The PDK used here is ASAP7 with modified .lib files: the timing, capacitance and power values were changed, while the .lef, .gds and wire RC files are unchanged. All results below are for the modified .lib, and differ from what the original PDK gives.

### config.mk
export PLATFORM = asap7
export DESIGN_NAME = hack_ps2_keyboard
export DESIGN_NICKNAME = d
export VERILOG_FILES = /design/src/rtl/hack_ps2_keyboard.sv
export SDC_FILE = /design/constraint.sdc
export NUM_CORES = 1
export LEC_CHECK = 0
export ABC_AREA = 1
export BUFFER_PORTS_ARGS = -buffer_cell BUFx4_ASAP7_75t_R
export CORE_ASPECT_RATIO = 0.5
export CORE_UTILIZATION = 46
export CORNER = TC
export DETAILED_ROUTE_END_ITERATION = 8
export PLACE_DENSITY = 0.65
export RECOVER_POWER = 25
export SETUP_SLACK_MARGIN = 10.0
export SLEW_MARGIN = 10
export SYNTH_ARGS = -nofsm -noshare
export SYNTH_HDL_FRONTEND = slang
export SYNTH_SLANG_ARGS = --single-unit
export TC_NLDM_LIB_FILES = /design/modified/asap7sc7p5t_AO_RVT_TT_nldm_211120.lib /design/modified/asap7sc7p5t_INVBUF_RVT_TT_nldm_220122.lib /design/modified/asap7sc7p5t_OA_RVT_TT_nldm_211120.lib /design/modified/asap7sc7p5t_SIMPLE_RVT_TT_nldm_211120.lib /design/modified/asap7sc7p5t_SEQ_RVT_TT_nldm_220123.lib
export TNS_END_PERCENT = 1
### constraint.sdc
# times in ps, capacitances in fF
create_clock -name clk -period 235 [get_ports clk]
set_clock_uncertainty 10 [all_clocks]
set_input_delay 47 -clock clk [delete_from_list [all_inputs] [get_ports clk]]
set_output_delay 47 -clock clk [all_outputs]
set_load 3 [all_outputs]
### src/rtl/hack_ps2_keyboard.sv
`default_nettype none
// ============================================================================
//  Module      : hack_ps2_keyboard
//  Description : PS/2 keyboard receiver for the Hack KBD register.
//                Synchronises and filters the PS/2 lines, assembles
//                11-bit frames, and decodes scan code set 2 make/break/E0
//                sequences. It presents the Hack key code of the held key,
//                or 0 when no key is down. Receive only: it never drives
//                the PS/2 lines.
//  Ports       : clk         - system clock
//                reset       - asynchronous active-high reset
//                ps2_clk     - raw PS/2 clock from the device (async)
//                ps2_data    - raw PS/2 data from the device (async)
//                key_code    - Hack code of the held key, 0 = none
//                frame_error - one-cycle pulse on parity, framing or
//                              timeout error
//  Revision    : 1.0 - initial release
// ============================================================================
module hack_ps2_keyboard #(
  parameter int WIDTH          = 16,
  parameter int FILTER_LEN     = 8,
  parameter int TIMEOUT_CYCLES = 5000
) (
  input  logic             clk,
  input  logic             reset,
  input  logic             ps2_clk,
  input  logic             ps2_data,
  output logic [WIDTH-1:0] key_code,
  output logic             frame_error
);

  localparam int FW = (FILTER_LEN > 1) ? $clog2(FILTER_LEN) : 1;
  localparam int TW = $clog2(TIMEOUT_CYCLES + 1);

  typedef enum logic [1:0] {
    ST_IDLE   = 2'd0,
    ST_DATA   = 2'd1,
    ST_PARITY = 2'd2,
    ST_STOP   = 2'd3
  } state_t;

  // --------------------------------------------------------------------------
  // Registers
  // --------------------------------------------------------------------------
  logic             clk_s1_q, clk_s2_q;
  logic             dat_s1_q, dat_s2_q;
  logic             clk_filt_q, clk_filt_d;
  logic [FW-1:0]    filt_cnt_q, filt_cnt_d;
  state_t           state_q, state_d;
  logic [2:0]       bit_cnt_q, bit_cnt_d;
  logic [7:0]       shift_q, shift_d;
  logic             parity_q, parity_d;
  logic [TW-1:0]    to_cnt_q, to_cnt_d;
  logic             byte_valid_q, byte_valid_d;
  logic             frame_error_q, frame_error_d;
  logic             ext_q, ext_d;
  logic             brk_q, brk_d;
  logic [WIDTH-1:0] key_code_q, key_code_d;

  logic             fall;
  logic [7:0]       mapped;
  logic [WIDTH-1:0] mapped_ext;

  // --------------------------------------------------------------------------
  // Scan code set 2 to Hack key code. Unlisted codes give 0.
  // --------------------------------------------------------------------------
  function automatic logic [7:0] map_code(input logic ext, input logic [7:0] sc);
    logic [7:0] r;
    r = 8'd0;
    if (ext) begin
      case (sc)
        8'h6B: r = 8'd130;  // Left
        8'h75: r = 8'd131;  // Up
        8'h74: r = 8'd132;  // Right
        8'h72: r = 8'd133;  // Down
        8'h6C: r = 8'd134;  // Home
        8'h69: r = 8'd135;  // End
        8'h7D: r = 8'd136;  // PgUp
        8'h7A: r = 8'd137;  // PgDn
        8'h70: r = 8'd138;  // Insert
        8'h71: r = 8'd139;  // Delete
        8'h5A: r = 8'd128;  // keypad Enter
        default: r = 8'd0;
      endcase
    end else begin
      case (sc)
        8'h1C: r = 8'd65;  8'h32: r = 8'd66;  8'h21: r = 8'd67;
        8'h23: r = 8'd68;  8'h24: r = 8'd69;  8'h2B: r = 8'd70;
        8'h34: r = 8'd71;  8'h33: r = 8'd72;  8'h43: r = 8'd73;
        8'h3B: r = 8'd74;  8'h42: r = 8'd75;  8'h4B: r = 8'd76;
        8'h3A: r = 8'd77;  8'h31: r = 8'd78;  8'h44: r = 8'd79;
        8'h4D: r = 8'd80;  8'h15: r = 8'd81;  8'h2D: r = 8'd82;
        8'h1B: r = 8'd83;  8'h2C: r = 8'd84;  8'h3C: r = 8'd85;
        8'h2A: r = 8'd86;  8'h1D: r = 8'd87;  8'h22: r = 8'd88;
        8'h35: r = 8'd89;  8'h1A: r = 8'd90;
        8'h45: r = 8'd48;  8'h16: r = 8'd49;  8'h1E: r = 8'd50;
        8'h26: r = 8'd51;  8'h25: r = 8'd52;  8'h2E: r = 8'd53;
        8'h36: r = 8'd54;  8'h3D: r = 8'd55;  8'h3E: r = 8'd56;
        8'h46: r = 8'd57;
        8'h29: r = 8'd32;   // space
        8'h5A: r = 8'd128;  // Enter
        8'h66: r = 8'd129;  // Backspace
        8'h76: r = 8'd140;  // Esc
        8'h05: r = 8'd141;  8'h06: r = 8'd142;  8'h04: r = 8'd143;
        8'h0C: r = 8'd144;  8'h03: r = 8'd145;  8'h0B: r = 8'd146;
        8'h83: r = 8'd147;  8'h0A: r = 8'd148;  8'h01: r = 8'd149;
        8'h09: r = 8'd150;  8'h78: r = 8'd151;  8'h07: r = 8'd152;
        8'h0E: r = 8'd96;   // `
        8'h4E: r = 8'd45;   // -
        8'h55: r = 8'd61;   // =
        8'h54: r = 8'd91;   // [
        8'h5B: r = 8'd93;   // ]
        8'h5D: r = 8'd92;   // backslash
        8'h4C: r = 8'd59;   // ;
        8'h52: r = 8'd39;   // '
        8'h41: r = 8'd44;   // ,
        8'h49: r = 8'd46;   // .
        8'h4A: r = 8'd47;   // /
        default: r = 8'd0;
      endcase
    end
    return r;
  endfunction

  // --------------------------------------------------------------------------
  // Input synchronisers (reset to the idle-high line level)
  // --------------------------------------------------------------------------
  always_ff @(posedge clk or posedge reset) begin
    if (reset) begin
      clk_s1_q <= 1'b1;
      clk_s2_q <= 1'b1;
      dat_s1_q <= 1'b1;
      dat_s2_q <= 1'b1;
    end else begin
      clk_s1_q <= ps2_clk;
      clk_s2_q <= clk_s1_q;
      dat_s1_q <= ps2_data;
      dat_s2_q <= dat_s1_q;
    end
  end

  // --------------------------------------------------------------------------
  // Glitch filter: a new ps2_clk level must persist FILTER_LEN consecutive
  // cycles; any return to the current level restarts the count.
  // --------------------------------------------------------------------------
  always_comb begin
    clk_filt_d = clk_filt_q;
    filt_cnt_d = '0;
    fall       = 1'b0;
    if (clk_s2_q != clk_filt_q) begin
      if (filt_cnt_q == FW'(FILTER_LEN - 1)) begin
        clk_filt_d = clk_s2_q;
        fall       = clk_filt_q & ~clk_s2_q;
      end else begin
        filt_cnt_d = filt_cnt_q + FW'(1);
      end
    end
  end

  // --------------------------------------------------------------------------
  // Frame FSM and timeout
  // --------------------------------------------------------------------------
  always_comb begin
    state_d       = state_q;
    bit_cnt_d     = bit_cnt_q;
    shift_d       = shift_q;
    parity_d      = parity_q;
    to_cnt_d      = to_cnt_q;
    byte_valid_d  = 1'b0;
    frame_error_d = 1'b0;

    if (fall) begin
      to_cnt_d = '0;
      case (state_q)
        ST_IDLE: begin
          if (!dat_s2_q) begin
            state_d   = ST_DATA;
            bit_cnt_d = 3'd0;
          end else begin
            frame_error_d = 1'b1;
          end
        end
        ST_DATA: begin
          shift_d = {dat_s2_q, shift_q[7:1]};
          if (bit_cnt_q == 3'd7) begin
            state_d = ST_PARITY;
          end else begin
            bit_cnt_d = bit_cnt_q + 3'd1;
          end
        end
        ST_PARITY: begin
          parity_d = dat_s2_q;
          state_d  = ST_STOP;
        end
        ST_STOP: begin
          // Odd parity over data + parity bit, plus a high stop bit.
          if (dat_s2_q && (^{shift_q, parity_q})) begin
            byte_valid_d = 1'b1;
          end else begin
            frame_error_d = 1'b1;
          end
          state_d = ST_IDLE;
        end
        default: state_d = ST_IDLE;
      endcase
    end else if (state_q != ST_IDLE) begin
      if (to_cnt_q == TW'(TIMEOUT_CYCLES - 1)) begin
        state_d       = ST_IDLE;
        frame_error_d = 1'b1;
        to_cnt_d      = '0;
      end else begin
        to_cnt_d = to_cnt_q + TW'(1);
      end
    end else begin
      to_cnt_d = '0;
    end
  end

  // --------------------------------------------------------------------------
  // Make/break decode. The received byte stays in shift_q while byte_valid
  // is high because the next fall is at least FILTER_LEN cycles away.
  // --------------------------------------------------------------------------
  assign mapped     = map_code(ext_q, shift_q);
  assign mapped_ext = {{(WIDTH-8){1'b0}}, mapped};

  always_comb begin
    ext_d      = ext_q;
    brk_d      = brk_q;
    key_code_d = key_code_q;
    if (frame_error_q) begin
      ext_d = 1'b0;
      brk_d = 1'b0;
    end else if (byte_valid_q) begin
      case (shift_q)
        8'hE0: ext_d = 1'b1;
        8'hF0: brk_d = 1'b1;
        8'hAA, 8'hFA, 8'hEE, 8'hFE, 8'h00, 8'hFF: begin
          // Device status/ack bytes carry no key information.
        end
        default: begin
          ext_d = 1'b0;
          brk_d = 1'b0;
          if (!brk_q) begin
            if (mapped != 8'd0) key_code_d = mapped_ext;
          end else if ((mapped != 8'd0) && (mapped_ext == key_code_q)) begin
            key_code_d = '0;
          end
        end
      endcase
    end
  end

  always_ff @(posedge clk or posedge reset) begin
    if (reset) begin
      clk_filt_q    <= 1'b1;
      filt_cnt_q    <= '0;
      state_q       <= ST_IDLE;
      bit_cnt_q     <= 3'd0;
      shift_q       <= 8'd0;
      parity_q      <= 1'b0;
      to_cnt_q      <= '0;
      byte_valid_q  <= 1'b0;
      frame_error_q <= 1'b0;
      ext_q         <= 1'b0;
      brk_q         <= 1'b0;
      key_code_q    <= '0;
    end else begin
      clk_filt_q    <= clk_filt_d;
      filt_cnt_q    <= filt_cnt_d;
      state_q       <= state_d;
      bit_cnt_q     <= bit_cnt_d;
      shift_q       <= shift_d;
      parity_q      <= parity_d;
      to_cnt_q      <= to_cnt_d;
      byte_valid_q  <= byte_valid_d;
      frame_error_q <= frame_error_d;
      ext_q         <= ext_d;
      brk_q         <= brk_d;
      key_code_q    <= key_code_d;
    end
  end

  assign key_code    = key_code_q;
  assign frame_error = frame_error_q;

endmodule
`default_nettype wire
### asap7_excerpts/config.mk
# From asap7/config.mk (excerpt)
# The design's config.mk overrides what is set with ?=.
export DONT_USE_CELLS          = *x1p*_ASAP7* *xp*_ASAP7*
export DONT_USE_CELLS          += SDF* ICG*
export IO_PLACER_H             ?= M4
export IO_PLACER_V             ?= M5
export MIN_ROUTING_LAYER       ?= M2
export MIN_CLK_ROUTING_LAYER   ?= M4
export MAX_ROUTING_LAYER       ?= M7
### asap7_excerpts/tech.lef
# From asap7/lef/asap7_tech_1x_201209.lef (excerpt)
LAYER M2
  TYPE ROUTING ;
  DIRECTION HORIZONTAL ;
  WIDTH 0.018 ;
  PITCH 0.045 0.036 ;
END M2
LAYER M3
  TYPE ROUTING ;
  DIRECTION VERTICAL ;
  PITCH 0.036 ;
  WIDTH 0.018 ;
END M3
LAYER M4
  TYPE ROUTING ;
  DIRECTION HORIZONTAL ;
  PITCH 0.048 ;
  WIDTH 0.024 ;
END M4
LAYER M5
  TYPE ROUTING ;
  DIRECTION VERTICAL ;
  PITCH 0.048 ;
  WIDTH 0.024 ;
END M5
LAYER M6
  TYPE ROUTING ;
  DIRECTION HORIZONTAL ;
  PITCH 0.064 ;
  WIDTH 0.032 ;
END M6
LAYER M7
  TYPE ROUTING ;
  DIRECTION VERTICAL ;
  PITCH 0.064 ;
  WIDTH 0.032 ;
  TYPE ROUTING ;
  DIRECTION VERTICAL ;
END M7
# From asap7/lef/asap7sc7p5t_28_R_1x_220121a.lef (excerpt)
SITE asap7sc7p5t
  CLASS CORE ;
  SIZE 0.054 BY 0.270 ;
END asap7sc7p5t
### asap7_excerpts/setRC.tcl
# From asap7/setRC.tcl (excerpt)
# kohm/um and fF/um, for estimates until the routed wires are extracted.
set_layer_rc -layer M2 -resistance 4.62311E-02 -capacitance 1.84542E-01
set_layer_rc -layer M3 -resistance 3.63251E-02 -capacitance 1.53955E-01
set_layer_rc -layer M4 -resistance 2.03083E-02 -capacitance 1.89434E-01
set_layer_rc -layer M5 -resistance 1.93005E-02 -capacitance 1.71593E-01
set_layer_rc -layer M6 -resistance 1.18619E-02 -capacitance 1.76146E-01
set_layer_rc -layer M7 -resistance 1.25311E-02 -capacitance 1.47030E-01
set_wire_rc -signal -resistance 3.23151E-02 -capacitance 1.73323E-01
set_wire_rc -clock -resistance 5.13971E-02 -capacitance 1.44549E-01
### asap7_excerpts/modified/cells.lib
/* modified .lib (not the original values) */
/* An excerpt, not the whole library; the values are the modified ones that the flow read. Cells:
   for some kinds of gate, the type with the most total area after synthesis (run 1). Some cells of
   the worst setup path after synthesis (run 1) are included. Some of that path's arcs have their
   delay table, with only the index points near the path's slews and loads. Of an arc's conditions,
   only those that set its delay on the path are kept. The other tables are samples, cut to their
   first index points. Units and nominal conditions, the same in each file, are given once. Other
   cells, attributes and tables are omitted. */
/* /design/modified/asap7sc7p5t_AO_RVT_TT_nldm_211120.lib (modified) */
library (asap7sc7p5t_AO_RVT_TT_nldm_211120) {
  delay_model : table_lookup;
  capacitive_load_unit (1,ff);
  leakage_power_unit : "1pW";
  time_unit : "1ps";
  voltage_unit : "1V";
  input_threshold_pct_fall : 50;
  input_threshold_pct_rise : 50;
  nom_voltage : 0.7;
  output_threshold_pct_fall : 50;
  output_threshold_pct_rise : 50;
  slew_lower_threshold_pct_fall : 10;
  slew_lower_threshold_pct_rise : 10;
  slew_upper_threshold_pct_fall : 90;
  slew_upper_threshold_pct_rise : 90;
  lu_table_template (delay_template_7x7_x1) {
    variable_1 : input_net_transition;
    variable_2 : total_output_net_capacitance;
  }
  cell (AO21x1_ASAP7_75t_R) {
    area : 0.08748;
    pin (Y) {
      direction : output;
      function : "(A1 * A2) + (B)";
      timing () {
        related_pin : "B";
        timing_sense : positive_unate;
        timing_type : combinational;
        when : "(!A1 * A2)";
        cell_fall (delay_template_7x7_x1) {
          index_1 ("5, 10, 20");
          index_2 ("1.44, 2.88, 5.76");
          values ( \
            "15.7484, 19.2244, 25.6079", \
            "16.5725, 20.0464, 26.4337", \
            "18.2481, 21.7277, 28.1198" \
          );
        }
      }
    }
    pin (A1) {
      direction : input;
      capacitance : 0.539344;
    }
    pin (A2) {
      direction : input;
      capacitance : 0.552919;
    }
    pin (B) {
      direction : input;
      capacitance : 0.553615;
    }
  }
  cell (AOI21x1_ASAP7_75t_R) {
    area : 0.11664;
    leakage_power () {
      value : 106.646;
    }
    pin (Y) {
      direction : output;
      function : "(!A1 * !B) + (!A2 * !B)";
    }
    pin (A1) {
      direction : input;
      capacitance : 1.07914;
    }
    pin (A2) {
      direction : input;
      capacitance : 0.93439;
    }
    pin (B) {
      direction : input;
      capacitance : 1.10034;
    }
  }
}
/* /design/modified/asap7sc7p5t_INVBUF_RVT_TT_nldm_220122.lib (modified) */
library (asap7sc7p5t_INVBUF_RVT_TT_nldm_211120) {
  lu_table_template (delay_template_7x7_x1) {
    variable_1 : input_net_transition;
    variable_2 : total_output_net_capacitance;
  }
  cell (BUFx12f_ASAP7_75t_R) {
    area : 0.26244;
    leakage_power () {
      value : 982.254;
    }
    pin (Y) {
      direction : output;
      function : "A";
      timing () {
        related_pin : "A";
        timing_sense : positive_unate;
        timing_type : combinational;
        cell_fall (delay_template_7x7_x1) {
          index_1 ("5, 10, 20, 40");
          index_2 ("5.76, 11.52, 23.04");
          values ( \
            "14.6278, 16.7522, 20.2961", \
            "16.3093, 18.4395, 22.0008", \
            "19.4602, 21.5826, 25.1193", \
            "24.8299, 27.0224, 30.6568" \
          );
        }
      }
    }
    pin (A) {
      direction : input;
      capacitance : 2.34288;
    }
  }
  cell (INVx1_ASAP7_75t_R) {
    area : 0.04374;
    leakage_power () {
      value : 40.927;
    }
    pin (Y) {
      direction : output;
      function : "!A";
    }
    pin (A) {
      direction : input;
      capacitance : 0.564134;
    }
  }
  cell (INVx3_ASAP7_75t_R) {
    area : 0.0729;
    pin (Y) {
      direction : output;
      function : "!A";
      timing () {
        related_pin : "A";
        timing_sense : negative_unate;
        timing_type : combinational;
        cell_fall (delay_template_7x7_x1) {
          index_1 ("10, 20, 40");
          index_2 ("2.88, 5.76");
          values ( \
            "4.50664, 6.20114", \
            "5.93341, 8.08396", \
            "7.84193, 10.7947" \
          );
        }
      }
    }
    pin (A) {
      direction : input;
      capacitance : 1.60784;
    }
  }
}
/* /design/modified/asap7sc7p5t_OA_RVT_TT_nldm_211120.lib (modified) */
library (asap7sc7p5t_OA_RVT_TT_nldm_211120) {
  lu_table_template (delay_template_7x7_x1) {
    variable_1 : input_net_transition;
    variable_2 : total_output_net_capacitance;
  }
  cell (OAI21x1_ASAP7_75t_R) {
    area : 0.11664;
    leakage_power () {
      value : 126.077;
    }
    pin (Y) {
      direction : output;
      function : "(!A1 * !A2) + (!B)";
      timing () {
        related_pin : "A1";
        timing_sense : negative_unate;
        timing_type : combinational;
        cell_rise (delay_template_7x7_x1) {
          index_1 ("5, 10");
          index_2 ("0.72, 1.44, 2.88");
          values ( \
            "10.0217, 12.786, 18.2721", \
            "11.4931, 14.2852, 19.8059" \
          );
        }
      }
    }
    pin (A1) {
      direction : input;
      capacitance : 1.21252;
    }
    pin (A2) {
      direction : input;
      capacitance : 1.03822;
    }
    pin (B) {
      direction : input;
      capacitance : 1.36325;
    }
  }
}
/* /design/modified/asap7sc7p5t_SIMPLE_RVT_TT_nldm_211120.lib (modified) */
library (asap7sc7p5t_SIMPLE_RVT_TT_nldm_211120) {
  lu_table_template (delay_template_7x7_x1) {
    variable_1 : input_net_transition;
    variable_2 : total_output_net_capacitance;
  }
  power_lut_template (power_template_7x7_x1) {
    variable_1 : input_transition_time;
    variable_2 : total_output_net_capacitance;
  }
  cell (AND2x4_ASAP7_75t_R) {
    area : 0.1458;
    pin (Y) {
      direction : output;
      function : "(A * B)";
      timing () {
        related_pin : "B";
        timing_sense : positive_unate;
        timing_type : combinational;
        cell_fall (delay_template_7x7_x1) {
          index_1 ("5, 10");
          index_2 ("2.88, 5.76");
          values ( \
            "13.554, 15.7977", \
            "14.7653, 17.0337" \
          );
        }
      }
    }
    pin (A) {
      direction : input;
      capacitance : 1.11487;
    }
    pin (B) {
      direction : input;
      capacitance : 1.07519;
    }
  }
  cell (AND3x1_ASAP7_75t_R) {
    area : 0.08748;
    leakage_power () {
      value : 64.4864;
    }
    pin (Y) {
      direction : output;
      function : "(A * B * C)";
    }
    pin (A) {
      direction : input;
      capacitance : 0.642833;
    }
    pin (B) {
      direction : input;
      capacitance : 0.602786;
    }
    pin (C) {
      direction : input;
      capacitance : 0.601996;
    }
  }
  cell (NAND2x1_ASAP7_75t_R) {
    area : 0.08748;
    leakage_power () {
      value : 57.4784;
    }
    pin (Y) {
      direction : output;
      function : "(!A) + (!B)";
      internal_power () {
        related_pin : "B";
        rise_power (power_template_7x7_x1) {
          index_1 ("5, 10, 20");
          index_2 ("0.72, 1.44");
          values ( \
            "0.267575, 0.278219", \
            "0.257048, 0.265388", \
            "0.246635, 0.25298" \
          );
        }
      }
    }
    pin (A) {
      direction : input;
      capacitance : 1.0991;
    }
    pin (B) {
      direction : input;
      capacitance : 1.09927;
    }
  }
  cell (NAND2x2_ASAP7_75t_R) {
    area : 0.1458;
    pin (Y) {
      direction : output;
      function : "(!A) + (!B)";
      timing () {
        related_pin : "A";
        timing_sense : negative_unate;
        timing_type : combinational;
        cell_rise (delay_template_7x7_x1) {
          index_1 ("10, 20");
          index_2 ("1.44, 2.88, 5.76");
          values ( \
            "6.60083, 8.24791, 11.4895", \
            "8.60536, 10.2795, 13.4947" \
          );
        }
      }
    }
    pin (A) {
      direction : input;
      capacitance : 2.13348;
    }
    pin (B) {
      direction : input;
      capacitance : 2.26387;
    }
  }
  cell (NOR2x1_ASAP7_75t_R) {
    area : 0.08748;
    leakage_power () {
      value : 82.0628;
    }
    pin (Y) {
      direction : output;
      function : "(!A * !B)";
      timing () {
        related_pin : "A";
        timing_sense : negative_unate;
        timing_type : combinational;
        cell_rise (delay_template_7x7_x1) {
          index_1 ("10, 20");
          index_2 ("2.88, 5.76, 11.52");
          values ( \
            "11.7674, 18.5163, 31.9625", \
            "13.447, 20.2128, 33.6854" \
          );
        }
      }
      internal_power () {
        related_pin : "B";
        rise_power (power_template_7x7_x1) {
          index_1 ("5, 10");
          index_2 ("0.72, 1.44");
          values ( \
            "0.2258, 0.230225", \
            "0.218641, 0.225451" \
          );
        }
      }
    }
    pin (A) {
      direction : input;
      capacitance : 1.2517;
    }
    pin (B) {
      direction : input;
      capacitance : 1.27147;
    }
  }
  cell (OR3x1_ASAP7_75t_R) {
    area : 0.08748;
    leakage_power () {
      value : 86.9321;
    }
    pin (Y) {
      direction : output;
      function : "(A) + (B) + (C)";
      timing () {
        related_pin : "A";
        timing_sense : positive_unate;
        timing_type : combinational;
        cell_rise (delay_template_7x7_x1) {
          index_1 ("5, 10");
          index_2 ("0.72, 1.44, 2.88");
          values ( \
            "7.05149, 8.67345, 11.7558", \
            "7.93961, 9.5585, 12.6457" \
          );
        }
      }
    }
    pin (A) {
      direction : input;
      capacitance : 0.67432;
    }
    pin (B) {
      direction : input;
      capacitance : 0.630491;
    }
    pin (C) {
      direction : input;
      capacitance : 0.630817;
    }
  }
  cell (TIEHIx1_ASAP7_75t_R) {
    area : 0.04374;
    leakage_power () {
      value : 0.710235;
    }
    pin (H) {
      direction : output;
      function : "1";
    }
  }
  cell (XOR2x2_ASAP7_75t_R) {
    area : 0.16038;
    leakage_power () {
      value : 150.756;
    }
    pin (Y) {
      direction : output;
      function : "(A * !B) + (!A * B)";
      timing () {
        related_pin : "A";
        timing_sense : positive_unate;
        timing_type : combinational;
        when : "!B";
        cell_rise (delay_template_7x7_x1) {
          index_1 ("5, 10");
          index_2 ("1.44, 2.88");
          values ( \
            "19.2618, 22.5285", \
            "20.2705, 23.5349" \
          );
        }
      }
    }
    pin (A) {
      direction : input;
      capacitance : 0.893212;
    }
    pin (B) {
      direction : input;
      capacitance : 0.94287;
    }
  }
}
/* /design/modified/asap7sc7p5t_SEQ_RVT_TT_nldm_220123.lib (modified) */
library (asap7sc7p5t_SEQ_RVT_TT_nldm_220123) {
  lu_table_template (delay_template_7x7) {
    variable_1 : input_net_transition;
    variable_2 : total_output_net_capacitance;
  }
  power_lut_template (passive_power_template_7x1) {
    variable_1 : input_transition_time;
  }
  cell (DFFASRHQNx1_ASAP7_75t_R) {
    area : 0.37908;
    leakage_power () {
      value : 268.356;
    }
    pin (QN) {
      direction : output;
      function : "IQN";
      timing () {
        related_pin : "CLK";
        timing_sense : non_unate;
        timing_type : rising_edge;
        cell_fall (delay_template_7x7) {
          index_1 ("5, 10");
          index_2 ("2.88, 5.76");
          values ( \
            "57.1337, 68.5485", \
            "58.6036, 70.0183" \
          );
        }
      }
    }
    pin (CLK) {
      direction : input;
      capacitance : 0.402722;
      internal_power () {
        when : "(!D * !RESETN * !SETN * !QN)";
        rise_power (passive_power_template_7x1) {
          index_1 ("5, 10, 20");
          values ( \
            "0.347118, 0.34334, 0.336996" \
          );
        }
      }
    }
    pin (D) {
      direction : input;
      capacitance : 0.488661;
    }
    pin (RESETN) {
      direction : input;
      capacitance : 0.643617;
    }
    pin (SETN) {
      direction : input;
      capacitance : 0.939122;
    }
    ff (IQN,IQNN) {
      clear : "!SETN";
      clocked_on : "CLK";
      next_state : "!D";
      preset : "!RESETN";
    }
  }
}
The following results are with the modified .lib, not the original.
# Use of the excerpt's cells after synthesis (run 1)
# synth_cells_by_type
lib_cell	n	area_um2
DFFASRHQNx1	47	17.817
NAND2x1	152	13.297
NOR2x1	64	5.599
AOI21x1	47	5.482
INVx1	80	3.499
AO21x1	31	2.712
BUFx12f	9	2.362
OR3x1	25	2.187
NAND2x2	11	1.604
AND3x1	13	1.137
XOR2x2	7	1.123
OAI21x1	7	0.816
AND2x4	2	0.292
INVx3	2	0.146
TIEHIx1	1	0.044
other types (20)	104	12.685
total	602	70.800

# Cell delays on the worst setup path before layout (run 1)
# Ideal clock, no wire load.
# synth_path_start
path_type	register to register
launch_clk_at_ps	0.0
# synth_arcs
lib_cell	pins	edge_in_out	input_slew_ps	fanout	output_load_fF	arc_delay_ps	out_arrival_ps
DFFASRHQNx1	CLK->QN	rise->fall	0.0	2	3.43	57.8	57.8
BUFx12f	A->Y	fall->fall	35.4	10	14.59	26.7	84.6
NOR2x1	A->Y	fall->rise	13.4	3	4.15	15.3	99.9
NAND2x2	B->Y	rise->fall	24.0	5	5.13	9.8	109.7
NAND2x1	B->Y	fall->rise	12.3	2	2.03	9.0	118.7
AOI21x1	A2->Y	rise->fall	13.5	1	1.10	7.2	125.9
NAND2x1	B->Y	fall->rise	10.5	1	1.10	6.6	132.5
NAND2x1	B->Y	rise->fall	9.9	1	0.93	4.8	137.3
AOI21x1	A2->Y	fall->rise	5.5	3	3.28	13.4	150.7
INVx2	A->Y	rise->fall	23.3	2	2.17	6.4	157.2
AND2x4	B->Y	fall->fall	6.9	1	0.93	12.5	169.7
AOI21x1	A2->Y	fall->rise	4.9	2	2.17	10.5	180.2
AND2x4	B->Y	rise->rise	17.1	6	7.09	20.3	200.5
INVx3	A->Y	rise->fall	15.4	2	2.93	5.3	205.8
BUFx12f	A->Y	fall->fall	5.7	10	11.36	16.9	222.7
AO21x1	B->Y	fall->fall	10.9	1	2.05	18.2	240.9
NAND2x2	A->Y	fall->rise	12.1	1	0.49	5.9	246.8
# synth_capture
arrival_time_ps	246.8
required_ps	209.5
setup_slack_ps	-37.4

The following results are with the modified .lib, not the original.
==> out/metrics.csv, run 1 <==
metric;value;unit
area_growth;18.70;%
cpLargestDelayFamily;simple AND/OR/NAND/NOR gates;
crit_chain;BUFx10, NAND2x2, NAND2x1, AOI21x1, NAND2x1, INVx1, NAND2x1, NAND2x1, AOI21x1, NAND2x1, NAND2x1, INVx1, NAND2x1, NOR2x1, NAND3x2, NAND3x1, NAND2x2;
yosysWarningCount;1;
async_flop_share;100.0;%
ys_ff_latch;47;
die_x;19.55;um
power_density;4697;nW/um^2
finalCriticalPeriod;277.9;ps
worst_slew_pin_slew;88.67;ps
synthMostInstantiatedCell;NAND2x1;
hp-class;input port to flip-flop;
grt_max_degree;18;
start_kind;flip-flop;
first_global_vias;4834;
cts_tree;built;
vias;5304;
gp_congestion;0.6580;
maxSlewViolCount;0;
numCtsBuffers;5;
via_per_inst;6.468;
start_util;46.84;%
cp_common_cell;NAND2x1;
outcome;finished with violations;
grt_pass1_wl;2374;um
ir_drop;3.041;mV
netlist.area_leader.share;25.16;%
netlist_area;70.80;um^2
clk_pin_slew_worst_paths;28;ps
postRouteAntennaNets;0;
synth_area_leader_cell;DFFASRHQNx1;
worstSetupPathType;flip-flop to flip-flop;
rsz0062_at_grt;true;
rows;32;
max_cap_viol_count;0;
drt-m2-wl;597;um
root_buffer;BUFx4;
grt.total_usage;8.853;%
drt-total-wl;1476;um
synth_area_leaders;DFFASRHQNx1 25%, NAND2x1 19%, NOR2x1 7.9%, AOI21x1 7.7%, NAND3x1 7.7%;
grt-ovfl-total;0;
multi_input_area;44.61;um^2
cp_num_buf_inv;3;
core_region_area;151.2;um^2
fin_nets;759;
drive_gt1_share;26.06;%
antenna-diode-count;0;
setup_violations;12;
critPathMaxFanout;14;
fmax;3599;MHz
cp-end-kind;flip-flop;
synth.avg_cell_area;0.1176;um^2
io_pins;21;
clkLatencyLatePin;54;ps
slew_headroom;72.29;%
dp_hpwl;1236;um
synthFlopType;DFFASRHQNx1;
violations;setup timing;
fill_cells;825;
cts_max_level;2;
dp_slack;-38.28;ps
cpPeakStageDelay;61;ps
synth_common_cells;152 x NAND2x1, 80 x INVx1, 64 x NOR2x1, 47 x AOI21x1, 47 x DFFASRHQNx1;
netlist_instances;602;
power.leakage;81.18;nW
portBuffers;12;
cts_sinks;47;
worst_slack;-42.85;ps
drtIter0Drc;88;
dp_cells;807;
fin_cells;820;
first_pass_iters;4;
cp_slowest_cell;DFFASRHQNx1;
tns;-415.2;ps
worstPathRequired;263;ps
ys_seq_area_share;25.16;%
wire_per_inst;1.800;um
seqCellArea;17.82;um^2
finalHoldViolCount;0;
ys_types;35;
wl_m3;720;um
drc;0;
post-route-period-util;118.2;%
cts_buffer_depth;2;
cp.arrival;306;ps
wl_m4;135;um
dieArea;210.6;um^2
die_y;10.77;um
## placed cells by master (no fill, tap or decap), drive strengths merged, types with 2 or more instances in the layout
master / count
OR2: 4
OAI21: 7
AND2: 13
OR3: 27
TIELO: 8
AOI211: 2
NAND3: 36
OR5: 3
NAND2: 163
OA21: 5
DFFASRHQN: 47
AND3: 13
NOR2: 67
XOR2: 7
INV: 94
BUF: 128
NOR3: 2
AOI21: 47
TIEHI: 47
AO21: 31
## logic make-up after synthesis
| group | Yosys count | share of synthesized area [%] |
|---|---|---|
| simple gates | 329 | 46.44 |
| buf+inv | 122 | 12.03 |
| compound gates | 94 | 14.44 |
| flops | 47 | 25.16 |
| xor+xnor | 8 | 1.812 |
| other cells | 2 | 0.1236 |
## metal layers
metal | global-route usage [%] | part of all wire, % | vias up
M7 | 0 | 0 | -
M3 | 18.36 | 49 | 247
M1 | - | - | 2118
M4 | 1.923 | 9.1 | 25
M6 | 0 | 0 | 0
M2 | 21.19 | 40 | 2914
M5 | 1.153 | 1.6 | 0
## power by group
group	internal (mW)	total (mW)	leakage, nW	switching (mW)
clock network	0.0590	0.140	1.01	0.0806
registers	0.195	0.203	6.33	0.00772
logic	0.0242	0.0524	73.8	0.0282
total	0.278	0.395	81.2	0.117
## worst reg2reg max path, stage by stage (launching register included)
cell	delay, ps
DFFASRHQNx1	61
BUFx10	32
NAND2x2	15
NAND2x1	22
AOI21x1	13
NAND2x1	7
INVx1	4
NAND2x1	7
NAND2x1	8
AOI21x1	14
NAND2x1	7
NAND2x1	5
INVx1	4
NAND2x1	7
NOR2x1	11
NAND3x2	20
NAND3x1	12
NAND2x2	6
## state kept, by name (all words and copies together), names as in the netlist
signal,cells
dat_s1_q,1
bit_cnt_q,3
dat_s2_q,1
parity_q,1
clk_s2_q,1
byte_valid_q,1
frame_error,1
to_cnt_q,13
ext_q,1
key_code,8
shift_q,8
clk_filt_q,1
state_q,2
brk_q,1
filt_cnt_q,3
clk_s1_q,1
## per-stage QoR
stage / area [um^2] / hold slack [ps] / util, % / power [mW]
after global placement: 82.30 / 26.28 / 54.45 / 0.2593
after CTS: 83.82 / 4.004 / 55.45 / 0.3962
after floorplan: 73.22 / 25.87 / - / 0.2556
after global routing: 84.04 / 0.8912 / 55.59 / 0.4076
after detailed placement: 82.30 / 26.42 / 54.45 / 0.2603
final: 84.04 / 2.421 / 55.59 / 0.3948
## worst paths after layout
path                             from          end  slack (ps)  depth (start not counted)
setup / recovery           shift_q[2]  key_code[7]         -43                         17
hold / removal               ps2_data     dat_s1_q           2                          2
setup reg to reg           shift_q[2]  key_code[7]         -43                         17
hold reg to reg              dat_s1_q     dat_s2_q          24                          1
max in group asynchronous       reset     dat_s1_q         127                          4
min in group asynchronous       reset  key_code[3]          14                          3
## area by class of cell
class / instances / share of cell area, %
Clock buffer: 5 / 0.6072
Clock inverter: 3 / 0.6072
Inverter: 92 / 5.153
Multi-Input combinational cell: 431 / 53.09
Sequential cell: 47 / 21.20
Tap cell: 64 / 2.221
Tie cell: 55 / 2.863
Timing Repair Buffer: 123 / 14.26
## repair_timing
| item | in CTS | in global routing |
|---|---|---|
| hold endpoints to repair | 4 | 0 |
| gates resized for setup | 4 | 4 |
| hold buffers | 3 | 0 |
| pin swaps | 5 | 5 |
| setup buffers | 1 | 1 |
| setup endpoints to repair | 14 | 15 |
Note: power is estimated with default switching activity, not from simulation.
==> inputs of run 2 (changes only) <==
- SETUP_SLACK_MARGIN: 10.0 -> 2.0
- SKIP_LAST_GASP: not set -> 1
The following results are with the modified .lib, not the original.
==> out/metrics.csv, run 2 (same netlist as run 1, synthesis figures left out) <==
metric;value;unit;change
outcome;finished with violations;;
violations;setup timing;;
ir_drop;3.041;mV;about the same
tns;-420.7;ps;-5.535 ps
finish.utilization;55.45;%;-0.14 points
core_region_area;151.2;um^2;unchanged
cts_tree;built;;
whs_endpoint;dat_s1_q;;
max_cap_viol_count;0;;unchanged
reg2reg_slack;-42;ps;about the same
clkLatencyLatePin;54;ps;about the same
antenna-diode-count;0;;unchanged
start_util;46.84;%;unchanged
r2r_start;shift_q[2];;
final_cell_area;83.82;um^2;-0.26%
largest_reg_flops;13;;unchanged
worstPathRequired;263;ps;about the same
die_x;19.55;um;unchanged
dieArea;210.6;um^2;unchanged
rows;32;;unchanged
cts_max_level;2;;unchanged
grt_max_degree;18;;unchanged
critPathMaxFanout;14;;unchanged
cts_buffer_depth;2;;unchanged
post-route-period-util;117.9;%;-0.31 points
fin_cells;820;;unchanged
cts_sinks;47;;unchanged
vias;5306;;+0.038%
finalHoldViolCount;0;;unchanged
gp_congestion;0.6580;;unchanged
cp-end-kind;flip-flop;;
area_growth;18.39;%;
holdPathStages;2;;unchanged
top_layer_used;M5;;
dp_hpwl;1236;um;unchanged
post_dp_cell_area;82.30;um^2;unchanged
maxSlewViolCount;0;;unchanged
hp-start;ps2_data;;
start_kind;flip-flop;;
die_y;10.77;um;unchanged
first_pass_iters;4;;unchanged
hp-class;input port to flip-flop;;
worstSetupPathType;flip-flop to flip-flop;;
whs;2.393;ps;-0.02863 ps
wl_m4;130;um;-3.7%
clk_pin_slew_worst_paths;28;ps;about the same
portBuffers;12;;unchanged
largest-register;to_cnt_q;;
worst_slack;-42.12;ps;+0.7278 ps
fmax;3609;MHz;+0.26%
via_per_inst;6.471;;about the same
numCtsBuffers;5;;unchanged
drive_gt1_share;25.66;%;-0.40 points
postRouteAntennaNets;0;;unchanged
layout_common_cells;151 x NAND2x1, 90 x BUFx3, 79 x INVx1, 63 x NOR2x1;;
drc;0;;unchanged
io_pins;21;;unchanged
drtIter0Drc;77;;-13%
power.leakage;80.71;nW;-0.57%
wire_per_inst;1.801;um;about the same
power_density;4708;nW/um^2;+0.22%
dp_cells;807;;unchanged
cp.arrival;305;ps;about the same
worstSetupStartpoint;shift_q[2];;
root_buffer;BUFx4;;
rsz0062_at_grt;true;;
finalCriticalPeriod;277.1;ps;-0.7278 ps
grt_pass1_wl;2372;um;about the same
fin_nets;759;;unchanged
rr_endpoint;key_code[7];;
wl_m3;717;um;-0.42%
reg2reg_depth;17;;unchanged
setup_violations;12;;unchanged
final_common_cell;NAND2x1;;
first_global_vias;4834;;unchanged
drt-m2-wl;604;um;+1.2%
drt-total-wl;1477;um;about the same
grt.total_usage;8.843;%;-0.010 points
grt-ovfl-total;0;;unchanged
slew_headroom;72.29;%;about the same
worst_slew_pin_slew;88.69;ps;+0.01418 ps
[run 2: worst max-delay path by stage]
| stage | end | depth (start not counted) |
|---|---|---|
| final | key_code[7] | 17 |
| after global routing | key_code[7] | 16 |
| after detailed placement | key_code[7] | 16 |
| after global placement | key_code[7] | 16 |
| after floorplan | key_code[7] | 15 |
| after CTS | key_code[7] | 17 |
[run 2: per-layer routing]
layer	GRT usage (%)	vias up
M4	1.923	24
M7	0	-
M5	1.153	0
M3	18.38	241
M6	0	0
M1	-	2118
M2	21.12	2923
[run 2: critical path, cell delays in order, from the launching register on]
cell and delay [ps]:
DFFASRHQNx1 61, BUFx10 32, NAND2x2 11, NAND2x1 21
AOI21x1 12, NAND2x1 7, INVx1 4, NAND2x1 7
NAND2x1 8, AOI21x1 13, NAND2x1 7, NAND2x1 5
INVx1 4, NAND2x1 7, NOR2x1 11, NAND3x2 20
NAND3x1 11, NAND2x2 5
[run 2: layout make-up]
cell class                 instances  area [um^2]
multi-input combinational        431        44.50
tie                               55        2.406
clock buffer                       5       0.5103
tap                               64        1.866
timing repair buffer             123        11.93
clock inverter                     3       0.5103
sequential                        47        17.82
fill                             823        67.35
inverter                          92        4.287
[run 2: metrics by stage]
step / worst slack (ps) / total power [mW]
6_report: -42.12 / 0.3946
5_1_grt: -49.43 / 0.4076
4_1_cts: -39.04 / 0.3962
3_5_place_dp: -38.28 / 0.2603
3_3_place_gp: -37.35 / 0.2593
2_1_floorplan: -35.57 / 0.2556
[run 2: timing repair]
item	CTS	global route
resized for setup	2	0
setup buffers	1	1
endpoints found under the setup margin	12	14
endpoints found under the hold margin	4	0
hold buffers	3	0
[run 2: power breakdown]
part | internal, mW | switching, mW | total [mW] | leakage [nW]
logic | 0.0242 | 0.0282 | 0.0525 | 73.4
clock network | 0.0590 | 0.0805 | 0.139 | 1.01
registers | 0.195 | 0.00772 | 0.203 | 6.33
total | 0.278 | 0.116 | 0.395 | 80.7
==> inputs of run 3 (changes only) <==
--- a/config.mk
+++ b/config.mk
@@ -8,8 +8,11 @@
 export ABC_AREA = 1
+export ABC_CLOCK_PERIOD_IN_PS = 235
 export BUFFER_PORTS_ARGS = -buffer_cell BUFx4_ASAP7_75t_R
+export CELL_PAD_IN_SITES_DETAIL_PLACEMENT = 2
+export CELL_PAD_IN_SITES_GLOBAL_PLACEMENT = 2
 export CORE_ASPECT_RATIO = 0.5
-export CORE_UTILIZATION = 46
+export CORE_UTILIZATION = 37
 export CORNER = TC
 export DETAILED_ROUTE_END_ITERATION = 8
-export PLACE_DENSITY = 0.65
+export PLACE_DENSITY = 0.77
 export RECOVER_POWER = 25
==> constraint.sdc (replaced) <==
# times in ps, capacitances in fF
create_clock -name clk -period 235 [get_ports clk]
set_clock_uncertainty 10 [all_clocks]
set_input_delay 11.75 -clock clk [delete_from_list [all_inputs] [get_ports clk]]
set_output_delay 11.75 -clock clk [all_outputs]
set_load 3 [all_outputs]
The following results are with the modified .lib, not the original.
==> out/metrics.csv, run 3 (same netlist as run 1, synthesis figures left out) <==
metric;value;unit;change
outcome;finished with violations;;
fmax;3483;MHz;-3.5%
core_region_area;184.2;um^2;+22%
holdPathStages;4;;+2
critPathMaxFanout;8;;-6
root_buffer;BUFx4;;
finalHoldViolCount;0;;unchanged
cp_common_cell;NAND2x1;;
worstPathRequired;263;ps;about the same
cts_sinks;47;;unchanged
power_density;4879;nW/um^2;+3.6%
cp_num_buf_inv;2;;-1
hp-start;ps2_data;;
rr_endpoint;key_code[7];;
post-route-period-util;122.2;%;+4.2 points
dp_hpwl;1533;um;+24%
worstSetupPathType;flip-flop to flip-flop;;
fin_nets;794;;+4.6%
drive_gt1_share;29.84;%;+4.2 points
via_per_inst;6.632;;+2.5%
layout_common_cells;148 x NAND2x1, 111 x BUFx3, 76 x INVx1, 62 x NOR2x1;;
vias;5710;;+7.6%
rsz0062_at_grt;true;;
grt-ovfl-total;0;;unchanged
clk_pin_slew_worst_paths;23;ps;-5 ps
setup_violations;12;;unchanged
cts_max_level;2;;unchanged
tns;-495.0;ps;-74.29 ps
slew_headroom;58.76;%;-14 points
dp_slack;-41.97;ps;-3.695 ps
grt.total_usage;9.412;%;+0.57 points
numCtsBuffers;5;;unchanged
whs_endpoint;dat_s1_q;;
cp_slowest_cell;DFFASRHQNx1;;
dieArea;254.0;um^2;+21%
first_global_vias;5409;;+12%
grt_max_degree;28;;+10
power.leakage;91.49;nW;+13%
io_pins;21;;unchanged
ir_drop;2.750;mV;-9.6%
hp-class;input port to flip-flop;;
portBuffers;12;;unchanged
whs;2.641;ps;+0.2481 ps
r2r_start;shift_q[1];;
cpLargestDelayFamily;simple AND/OR/NAND/NOR gates;;
final_common_cell;NAND2x1;;
finalCriticalPeriod;287.1;ps;+9.974 ps
die_x;21.56;um;+10%
max_cap_viol_count;0;;unchanged
start_kind;flip-flop;;
start_util;38.43;%;-8.4 points
worst_slew_pin_slew;132.0;ps;+43.27 ps
clkLatencyLatePin;51;ps;-2 ps
gp_congestion;0.6140;;-6.7%
worst_slack;-52.10;ps;-9.974 ps
cp-end-kind;flip-flop;;
cts_buffer_depth;2;;unchanged
violations;setup timing;;
cts_tree;built;;
drt-total-wl;2020;um;+37%
drc;0;;unchanged
rows;35;;+9.4%
reg2reg_slack;-52;ps;-10 ps
reg2reg_depth;17;;unchanged
antenna-diode-count;0;;unchanged
largest-register;to_cnt_q;;
cpPeakStageDelay;67;ps;+6 ps
drtIter0Drc;62;;-19%
grt_pass1_wl;2953;um;+24%
die_y;11.78;um;+9.4%
postRouteAntennaNets;0;;unchanged
largest_reg_flops;13;;unchanged
first_pass_iters;4;;unchanged
area_growth;23.95;%;
p_total;0.4281;mW;+8.5%
wire_per_inst;2.346;um;+30%
cp.arrival;315;ps;+9 ps
maxSlewViolCount;0;;unchanged
crit_chain;BUFx6f, BUFx6f, NAND3x1, NAND2x1, NAND2x1, NAND2x1, NAND2x1, NAND2x1, NAND2x1, NAND2x1, NAND2x1, NAND2x1, NAND3x1, NOR2x1, NAND3x2, NAND3x1, NAND2x2;;
[run 3: cell count changes in the layout (fill, tap and decap cells not counted), sizes merged]
cell | previous run | this run
BUF | 128 | 165
CKINVDC | 1 | 0
INV | 94 | 93
[run 3: how the worst max path moves through the flow]
stage                     startpoint     endpoint  cells after the start
final                     shift_q[1]  key_code[7]                     17
after global routing      shift_q[1]  key_code[7]                     17
after detailed placement  shift_q[2]  key_code[7]                     15
after CTS                 shift_q[1]  key_code[7]                     16
after global placement    shift_q[2]  key_code[7]                     14
after floorplan           shift_q[2]  key_code[7]                     15
[run 3: area by class of cell]
cell class	count	area, um^2
clock inverters	1	0.1166
flip-flops and latches	47	17.82
multi-input cells	431	44.73
inverters	92	4.389
fillers	1266	96.46
tie cells	55	2.406
clock buffers	7	0.8894
well taps	70	2.041
repair buffers	158	15.37
[run 3: worst min-delay path, stage by stage]
cell and delay, ps:
BUFx2 14, BUFx2 15, BUFx4 21, BUFx2 16
[run 3: metal layers]
layer,part of all wire [%],wire length (um),vias up,GRT usage [%]
M3,50,1020,212,20.14
M1,-,-,2188,-
M6,0,0,0,0
M5,1.4,29,0,0.9963
M4,5.8,117,28,1.452
M7,0,0,-,0
M2,42,852,3282,22.69
[run 3: report_power, final]
part | total, mW | switching (mW) | leakage, nW | internal, mW
Combinational | 0.0546 | 0.0290 | 83.7 | 0.0255
Clock | 0.170 | 0.0763 | 1.49 | 0.0941
Sequential | 0.203 | 0.00806 | 6.33 | 0.195
[run 3: what timing repair did]
action | 4_1_cts | 5_1_grt
pin swaps | 11 | 19
cloned | 1 | 0
gates resized for setup | 10 | 5
hold endpoints to repair | 24 | 0
hold buffers | 9 | 0
setup endpoints to repair | 13 | 14
setup buffers | 13 | 16
[run 3: through the flow]
| step | instances | utilization [%] | instance area (um^2) |
|---|---|---|---|
| global placement | 814 | 44.95 | 82.80 |
| finish | 861 | 47.64 | 87.76 |
| CTS | 845 | 46.77 | 86.15 |
| detailed placement | 814 | 44.95 | 82.80 |
| global route | 861 | 47.64 | 87.76 |
| floorplan | 655 | - | 73.22 |
